$ cat src/rtl/sobel_row_loader.sv
// Sliding 3-row window feeder for the Sobel cores: fetches rows over a single-outstanding read port.
// Optional background row prefetch into a shadow register is enabled by defining SOBEL_ROW_PREFETCH_EN.
module sobel_row_loader #(
  parameter int NUM_ACC = 4,
  parameter int IDATA_W = (NUM_ACC + 2) * 8,
  parameter int ADDR_W  = 32
) (
  input  logic               clk,
  input  logic               reset,
  input  logic               ctrl_start,
  input  logic [ADDR_W-1:0]  ctrl_base_addr,
  input  logic [15:0]        ctrl_stride,
  input  logic [15:0]        ctrl_num_rows,
  output logic               ctrl_busy,
  output logic               ctrl_done,
  output logic               mem_rd_req,
  output logic [ADDR_W-1:0]  mem_rd_addr,
  input  logic               mem_rd_valid,
  input  logic [IDATA_W-1:0] mem_rd_data,
  output logic [IDATA_W-1:0] srow2sacc_row1_data,
  output logic [IDATA_W-1:0] srow2sacc_row2_data,
  output logic [IDATA_W-1:0] srow2sacc_row3_data,
  output logic               srow_valid,
  input  logic               swt_advance,
  output logic [2:0]         dbg_state
);

  typedef enum logic [2:0] {
    S_IDLE  = 3'd0,
    S_FILL  = 3'd1,
    S_READY = 3'd2,
    S_FETCH = 3'd3,
    S_DONE  = 3'd4
  } state_t;

  state_t      state;
  logic [15:0] stride_q;
  logic [15:0] num_rows_q;
  logic [15:0] rows_fetched;
  logic        capture;
  logic        more_rows;

  // Read handshake: mem_rd_req and mem_rd_addr hold until mem_rd_valid; a beat is
  // taken only when both are high, and mem_rd_valid with mem_rd_req low is ignored.
  assign capture   = mem_rd_req & mem_rd_valid;
  assign more_rows = (rows_fetched != num_rows_q);
  assign dbg_state = state;

`ifdef SOBEL_ROW_PREFETCH_EN
  logic [IDATA_W-1:0] shadow;
  logic               shadow_full;
`endif

  always_ff @(posedge clk or posedge reset) begin
    if (reset) begin
      state               <= S_IDLE;
      stride_q            <= '0;
      num_rows_q          <= '0;
      rows_fetched        <= '0;
      ctrl_busy           <= 1'b0;
      ctrl_done           <= 1'b0;
      mem_rd_req          <= 1'b0;
      mem_rd_addr         <= '0;
      srow2sacc_row1_data <= '0;
      srow2sacc_row2_data <= '0;
      srow2sacc_row3_data <= '0;
      srow_valid          <= 1'b0;
`ifdef SOBEL_ROW_PREFETCH_EN
      shadow              <= '0;
      shadow_full         <= 1'b0;
`endif
    end else begin
      ctrl_done <= 1'b0;
      case (state)
        S_IDLE: begin
          if (ctrl_start) begin
            stride_q     <= ctrl_stride;
            num_rows_q   <= ctrl_num_rows;
            rows_fetched <= '0;
            ctrl_busy    <= 1'b1;
            mem_rd_addr  <= ctrl_base_addr;
            if (ctrl_num_rows < 16'd3) begin
              state <= S_DONE;
            end else begin
              mem_rd_req <= 1'b1;
              state      <= S_FILL;
            end
          end
        end

        S_FILL: begin
          if (capture) begin
            mem_rd_req   <= 1'b0;
            mem_rd_addr  <= mem_rd_addr + ADDR_W'(stride_q);
            rows_fetched <= rows_fetched + 16'd1;
            case (rows_fetched[1:0])
              2'd0:    srow2sacc_row1_data <= mem_rd_data;
              2'd1:    srow2sacc_row2_data <= mem_rd_data;
              default: begin
                srow2sacc_row3_data <= mem_rd_data;
                srow_valid          <= 1'b1;
                state               <= S_READY;
              end
            endcase
          end else if (!mem_rd_req) begin
            mem_rd_req <= 1'b1;
          end
        end

        S_READY: begin
`ifdef SOBEL_ROW_PREFETCH_EN
          if (swt_advance) begin
            if (!more_rows && !shadow_full) begin
              srow_valid <= 1'b0;
              state      <= S_DONE;
            end else begin
              srow2sacc_row1_data <= srow2sacc_row2_data;
              srow2sacc_row2_data <= srow2sacc_row3_data;
              if (shadow_full) begin
                srow2sacc_row3_data <= shadow;
                shadow_full         <= 1'b0;
              end else if (capture) begin
                // Row lands on the advance cycle: bypass the shadow entirely.
                srow2sacc_row3_data <= mem_rd_data;
                mem_rd_req          <= 1'b0;
                mem_rd_addr         <= mem_rd_addr + ADDR_W'(stride_q);
                rows_fetched        <= rows_fetched + 16'd1;
              end else begin
                srow_valid <= 1'b0;
                mem_rd_req <= 1'b1;
                state      <= S_FETCH;
              end
            end
          end else if (capture) begin
            shadow       <= mem_rd_data;
            shadow_full  <= 1'b1;
            mem_rd_req   <= 1'b0;
            mem_rd_addr  <= mem_rd_addr + ADDR_W'(stride_q);
            rows_fetched <= rows_fetched + 16'd1;
          end else if (!mem_rd_req && !shadow_full && more_rows) begin
            mem_rd_req <= 1'b1;
          end
`else
          if (swt_advance) begin
            srow_valid <= 1'b0;
            if (!more_rows) begin
              state <= S_DONE;
            end else begin
              srow2sacc_row1_data <= srow2sacc_row2_data;
              srow2sacc_row2_data <= srow2sacc_row3_data;
              mem_rd_req          <= 1'b1;
              state               <= S_FETCH;
            end
          end
`endif
        end

        S_FETCH: begin
          if (capture) begin
            srow2sacc_row3_data <= mem_rd_data;
            srow_valid          <= 1'b1;
            mem_rd_req          <= 1'b0;
            mem_rd_addr         <= mem_rd_addr + ADDR_W'(stride_q);
            rows_fetched        <= rows_fetched + 16'd1;
            state               <= S_READY;
          end
        end

        S_DONE: begin
          // Row registers deliberately keep the last window.
          ctrl_done <= 1'b1;
          ctrl_busy <= 1'b0;
          state     <= S_IDLE;
        end

        default: state <= S_IDLE;
      endcase
    end
  end

endmodule

$ cat config.mk
export PLATFORM = asap7
export DESIGN_NAME = sobel_row_loader
export DESIGN_NICKNAME = d
export VERILOG_FILES = /design/src/rtl/sobel_row_loader.sv
export SDC_FILE = /design/constraint.sdc
export NUM_CORES = 1
export LEC_CHECK = 0
export BUFFER_PORTS_ARGS = -buffer_cell BUFx2_ASAP7_75t_R
export CAP_MARGIN = 20
export CORE_UTILIZATION = 38
export CORNER = TC
export DETAILED_ROUTE_END_ITERATION = 12
export PLACE_DENSITY_LB_ADDON = 0.05
export REMOVE_ABC_BUFFERS = 1
export SYNTH_ARGS = -nofsm -noshare
export SYNTH_HDL_FRONTEND = slang
export SYNTH_SLANG_ARGS = --single-unit
$ cat constraint.sdc
# times in ps, capacitances in fF
create_clock -name clk -period 885 [get_ports clk]
set_clock_uncertainty 10 [all_clocks]
set_input_delay 44.25 -clock clk [delete_from_list [all_inputs] [get_ports clk]]
set_output_delay 44.25 -clock clk [all_outputs]
set_load 1 [all_outputs]
==> flow_summary.yaml, run 1 <==
logic_synthesis:
  async_reset_ff_frac: 1.00
  syn_area_um2: 193
  ys_warn_count: 1
  ys_seq_area_frac: 0.455
  synth_cell_types: 46
  ys_ff_latch: 231
  synthFlopType: "DFFASRHQNx1"
  synth.avg_cell_area_um2: 0.144
  syn_inst: 1340
clock_tree:
  postCtsSetupBuffers: 0
  cts-resized-gates: 0
  path_clk_slew_ps: 17
  cts-buffers-inserted: 16
  clk_latency_ps: 87
  h-tree-depth: 1
  clockBufferDepth: 3
  clock-sinks: 231
  cts-root-buf: "BUFx8"
  cts_hold_buf: 211
  cts_tree: "done"
setup_path:
  cp.buffers_inverters: 1
  crit_family: "compound AO/OA/AOI/OAI gates"
  cp.required_ps: 950
  r2r_end: "srow2sacc_row1_data[4]"
  cp_slowest_cell: "DFFASRHQNx1"
  start_kind: "flip-flop"
  endpoint_kind: "flip-flop"
  r2r_setup_slack_ps: 393
  crit_arrival_ps: 557
  r2r_start: "dbg_state[2]"
  critPathMaxStageDelay_ps: 89
  cp_max_fo: 96
  criticalPathCategory: "flip-flop to flip-flop"
  reg2reg_depth: 7
  worstPathCellList: "NAND2x1 -> OR2x2 -> AO211x2 -> AO21x2 -> BUFx6f -> AOI211x1 -> AO21x1"
timing:
  rsz0062_at_grt: "false"
  hold_violations: 0
  layout_min_cycle_time_ps: 492
  fmax_ghz: 2.03
  final-setup-viol-count: 0
  slew_violations: 0
  fin_setup_tns_ps: 0
  period_share: 0.556
  relSlewSlack: 0.118
  fin_ws_ps: 393
  tightest_slew_ps: 282
place:
  gp_congestion: 0.558
  portBuffers: 299
  place_ws_ps: 417
  hpwl_mm: 3.48
floorplanning:
  core-area_um2: 503
  io_pins: 300
  die_h_um: 24.5
  die_w_um: 24.5
  rows: 83
  start_util: 0.382
  dieArea_um2: 601
finish:
  nNetsFinal: 2153
  final_common_cell: "BUFx2"
  final_cell_mix: "BUFx2 (516), DFFASRHQNx1 (231), TIEHIx1 (231)"
  regArea_um2: 87.6
  synthToLayoutAreaGrowth_pct: 28.4
  fin_util: 0.491
  drive_above_1_share: 0.405
  multi_input_area_um2: 89.5
  nFillCells: 2807
  antenna_cells: 0
min_path:
  hp-class: "primary input to flip-flop"
  min_to: "mem_rd_addr[19]"
  worstHoldStart: "ctrl_base_addr[19]"
  min_path_cells: 4
drt:
  viasPerCell: 6.84
  ant_nets: 0
  post-route-drc-count: 0
  dr_total_vias: 15100
  avgRoutedWirePerCell_um: 2.26
  routed_wl_mm: 5.01
  drt_iter0_drc: 302
  drt-pass1-iter-count: 4
global_route:
  grt_pass1_vias: 14000
  grt.total_usage: 0.0984
  grt_pass1_wl_mm: 7.58
  grt-ovfl-total: 0
  grt_max_degree: 119
status:
  status: "complete, no violations"
run:
  maxCapViolations: 0
power_and_ir_drop:
  p_leak_nw: 164
  vdd_drop_max_mv: 3.14
  power_density_nw_per_um2: 8310
[sequential cells by signal (all words and copies together), names as in the netlist]
signal               flops
srow2sacc_row1_data     48
srow2sacc_row2_data     48
dbg_state                3
mem_rd_addr             32
srow_valid               1
ctrl_done                1
stride_q                16
rows_fetched            16
mem_rd_req               1
ctrl_busy                1
num_rows_q              16
srow2sacc_row3_data     48
[per-stage QoR]
stage                     hold WS (ps)  area [um^2]  cells  power (mW)
after floorplan                   44.9          196   1492        1.55
after global placement            48.6          224   1966        1.77
after detailed placement          47.6          224   1966        1.78
after CTS                      0.00604          246   2205        2.06
after global routing            0.0143          247   2211        2.14
final                             3.40          247   2211        2.05
[worst reg2reg max path, stage delays in order, from the launching register on]
cell and delay, ps:
DFFASRHQNx1 89, NAND2x1 61, OR2x2 65, AO211x2 46
AO21x2 22, BUFx6f 35, AOI211x1 124, AO21x1 30
[kinds of logic after synthesis]
logic type,Yosys count,synth area share
DFF,231,0.455
and+or+nand+nor,336,0.159
other,1,0.000227
xor gates and xnor gates,42,0.0350
adders and majority gates,13,0.00924
buffers and inverters,288,0.0804
AOI/OAI and AO/OA,429,0.262
[worst max-delay path by stage]
stage	startpoint	to	slack, ps	depth (start not counted)
after floorplan	dbg_state[2]	dbg_state[0]	130	6
after global placement	dbg_state[1]	mem_rd_addr[29]	418	6
after detailed placement	dbg_state[1]	mem_rd_addr[12]	417	6
after CTS	dbg_state[1]	mem_rd_addr[31]	412	6
after global routing	dbg_state[2]	srow2sacc_row1_data[4]	387	7
final	dbg_state[2]	srow2sacc_row1_data[4]	393	7
[cells in the mapped netlist (6+ instances only)]
master | n | area [um^2]
DFFASRHQNx1 | 231 | 87.6
AO32x1 | 24 | 2.80
AOI211x1 | 68 | 11.9
OA21x2 | 129 | 13.2
XOR2x2 | 20 | 3.21
OAI21x1 | 20 | 2.33
OR4x1 | 14 | 1.43
BUFx2 | 57 | 4.16
OR3x1 | 34 | 2.97
OR5x1 | 10 | 1.17
AND3x1 | 22 | 1.92
XNOR2x2 | 22 | 3.53
OA211x2 | 9 | 1.05
AND4x1 | 8 | 0.816
NAND2x1 | 135 | 11.8
AO21x1 | 134 | 11.7
BUFx3 | 16 | 1.40
AND2x2 | 36 | 3.15
AO221x1 | 15 | 2.19
AO31x2 | 6 | 1.40
OR2x2 | 23 | 2.01
INVx1 | 209 | 9.14
MAJx2 | 12 | 1.57
NOR2x1 | 44 | 3.85
AOI21x1 | 6 | 0.700
[metal layers]
metal | global-route usage | vias up | wire (um)
M7 | 0 | - | 0
M6 | 0 | 0 | 0
M5 | 0.0239 | 2 | 212
M4 | 0.0268 | 190 | 470
M3 | 0.198 | 805 | 2360
M2 | 0.233 | 8468 | 1960
M1 | - | 5668 | -
[where the power goes]
part | switching, mW | internal, mW | leakage [nW]
combinational | 0.566 | 0.565 | 113
clock | 0.118 | 0.139 | 9.49
sequential | 0.138 | 0.527 | 41.4
total | 0.822 | 1.23 | 164
[area by class of cell]
| class | count | area share |
|---|---|---|
| tie | 231 | 0.0409 |
| inverter | 210 | 0.0376 |
| timing repair buffer | 525 | 0.160 |
| sequential | 231 | 0.354 |
| multi-input combinational | 820 | 0.362 |
| clock inverter | 6 | 0.00283 |
| clock buffer | 22 | 0.0232 |
| tap | 166 | 0.0196 |
Power figures use the tool's default switching activity.
==> run 2, diff against run 1 <==
--- a/config.mk
+++ b/config.mk
@@ -5,6 +5,7 @@
 export SDC_FILE = /design/constraint.sdc
 export NUM_CORES = 1
 export LEC_CHECK = 0
+export ABC_AREA = 1
 export BUFFER_PORTS_ARGS = -buffer_cell BUFx2_ASAP7_75t_R
 export CAP_MARGIN = 20
 export CORE_UTILIZATION = 38
==> constraint.sdc (replaced) <==
# times in ps, capacitances in fF
create_clock -name clk -period 450 [get_ports clk]
set_clock_uncertainty 10 [all_clocks]
set_input_delay 22.5 -clock clk [delete_from_list [all_inputs] [get_ports clk]]
set_output_delay 22.5 -clock clk [all_outputs]
set_load 1 [all_outputs]
==> flow_summary.yaml, run 2 <==
finish:
  drive_above_1_share: 0.431
  final_cell_mix: "BUFx2 (735), INVx1 (244), DFFASRHQNx1 (231), TIEHIx1 (231), AO21x1 (217)"
  nNetsFinal: 2530
  finalInstanceArea_um2: 267
  final_common_cell: "BUFx2"
  fin_util: 0.527
  synthToLayoutAreaGrowth_pct: 36.4
  antenna_cells: 0
  top_regs: "srow2sacc_row1_data (48), srow2sacc_row2_data (48), srow2sacc_row3_data (48)"
logic_synthesis:
  async_reset_ff_frac: 1.00
  ys_warn_count: 1
  ys_ff_latch: 231
  yosysTopAreaCell: "DFFASRHQNx1"
  yosys-top-cells-area: "DFFASRHQNx1 (45%), AO21x1 (9.7%), NAND2x1 (6.4%)"
  syn_area_um2: 196
  synth_cell_types: 34
  synth.avg_cell_area_um2: 0.132
  syn_inst: 1481
  yosysMostFrequentCell: "INVx1"
  ys_seq_area_frac: 0.447
  synthFlopType: "DFFASRHQNx1"
  synth.top_cells.by_count: "INVx1 (246), DFFASRHQNx1 (231), AO21x1 (217), NAND2x1 (144), NOR2x1 (134)"
  netlist.area_leader.share: 0.447
drt:
  drt_iter0_drc: 289
  drt-pass1-iter-count: 6
  dr_total_vias: 16600
  ant_nets: 0
  post-route-drc-count: 0
  avgRoutedWirePerCell_um: 2.04
  viasPerCell: 6.40
  routed_wl_mm: 5.27
setup_path:
  crit_arrival_ps: 462
  r2r_start: "dbg_state[2]"
  start_kind: "flip-flop"
  criticalPathCategory: "flip-flop to flip-flop"
  cp.required_ps: 502
  cp_max_fo: 98
  endpoint_kind: "flip-flop"
  crit_start: "dbg_state[2]"
power_and_ir_drop:
  p_leak_nw: 188
  power_density_nw_per_um2: 16500
  vdd_drop_max_mv: 6.84
timing:
  period_share: 0.910
  layout_min_cycle_time_ps: 409
  slew_violations: 0
  final-setup-viol-count: 0
  tightest_slew_ps: 194
  hold_violations: 0
  fmax_ghz: 2.44
  relSlewSlack: 0.394
  rsz0062_at_grt: "false"
status:
  status: "complete, no violations"
floorplanning:
  io_pins: 300
  dieArea_um2: 610
  core-area_um2: 507
  rows: 83
  die_h_um: 24.7
  die_w_um: 24.7
  start_util: 0.386
clock_tree:
  path_clk_slew_ps: 15
  cts-resized-gates: 0
  clockBufferDepth: 3
  cts-buffers-inserted: 16
  clk_latency_ps: 86
  cts_tree: "done"
  cts-root-buf: "BUFx8"
  h-tree-depth: 1
  clock-sinks: 231
place:
  hpwl_mm: 3.68
  gp_congestion: 0.560
  portBuffers: 299
  dpl_cell_area_um2: 230
run:
  maxCapViolations: 0
global_route:
  grt_pass1_wl_mm: 8.18
  grt-ovfl-total: 0
  grt_max_degree: 99
  grt_pass1_vias: 15400
  grt.total_usage: 0.103
min_path:
  hp-class: "primary input to async pin"
[run 2: layout make-up]
type | count | area [um^2]
Clock inverter | 4 | 0.365
Tie cell | 231 | 10.1
Tap cell | 166 | 4.84
Multi-Input combinational cell | 932 | 91.9
Clock buffer | 23 | 5.66
Fill cell | 2832 | 240
Sequential cell | 231 | 87.6
Inverter | 249 | 11.0
Timing Repair Buffer | 751 | 55.7
[run 2: power by group]
| group | switching, mW | total [mW] | internal, mW |
|---|---|---|---|
| clock network | 0.227 | 0.491 | 0.264 |
| registers | 0.241 | 1.27 | 1.03 |
| logic | 1.29 | 2.64 | 1.36 |
[run 2: logic make-up (layout without fill, tap and decap cells)]
| group | after synthesis | in the layout | synth area share |
|---|---|---|---|
| AOI/OAI and AO/OA | 440 | 440 | 0.225 |
| xor gates and xnor gates | 44 | 44 | 0.0361 |
| adders and majority gates | 1 | 1 | 0.00104 |
| other | 1 | 231 | 0.000223 |
| buffers and inverters | 317 | 1027 | 0.0835 |
| DFF | 231 | 231 | 0.447 |
| and+or+nand+nor | 447 | 447 | 0.207 |
[run 2: final timing paths]
check,to,slack [ps],cells past startpoint
hold / removal,srow2sacc_row1_data[5],4,5
setup / recovery,srow2sacc_row1_data[9],41,8
min in group clk,srow2sacc_row3_data[42],4,5
max in group asynchronous,srow2sacc_row3_data[10],312,6
hold reg to reg,srow_valid,59,2
setup reg to reg,srow2sacc_row1_data[9],41,8
[run 2: metal layers]
metal	vias to the layer above	GRT usage	wire length [um]
M1	6329	-	-
M2	9143	0.256	2180
M3	880	0.200	2440
M4	202	0.0242	448
M5	2	0.0234	200
M6	0	0	0
M7	-	0	0
[run 2: what timing repair did]
item | 4_1_cts | 5_1_grt
setup buffers | 0 | 0
hold buffers | 428 | 4
hold endpoints to repair | 273 | 4
[run 2: worst max-delay path, cell delays in order, from the launching register on]
cell and delay [ps]:
DFFASRHQNx1 82, NAND2x1 33, NOR2x2 20, BUFx6f 42, AOI21x1 45, NAND2x2 17, BUFx10 38, NAND2x1 30
OA21x2 26
[run 2: metrics by stage]
stage	hold slack (ps)	std cells	total power, mW	setup TNS (ps)	worst slack, ps
after detailed placement	37.4	2128	3.68	0	50.6
after CTS	0.0782	2583	4.42	0	41.0
final	3.70	2587	4.41	0	40.6
after global routing	0.00358	2587	4.60	0	23.9
after global placement	37.3	2128	3.67	0	58.2
after floorplan	18.8	1643	3.14	-108070	-473
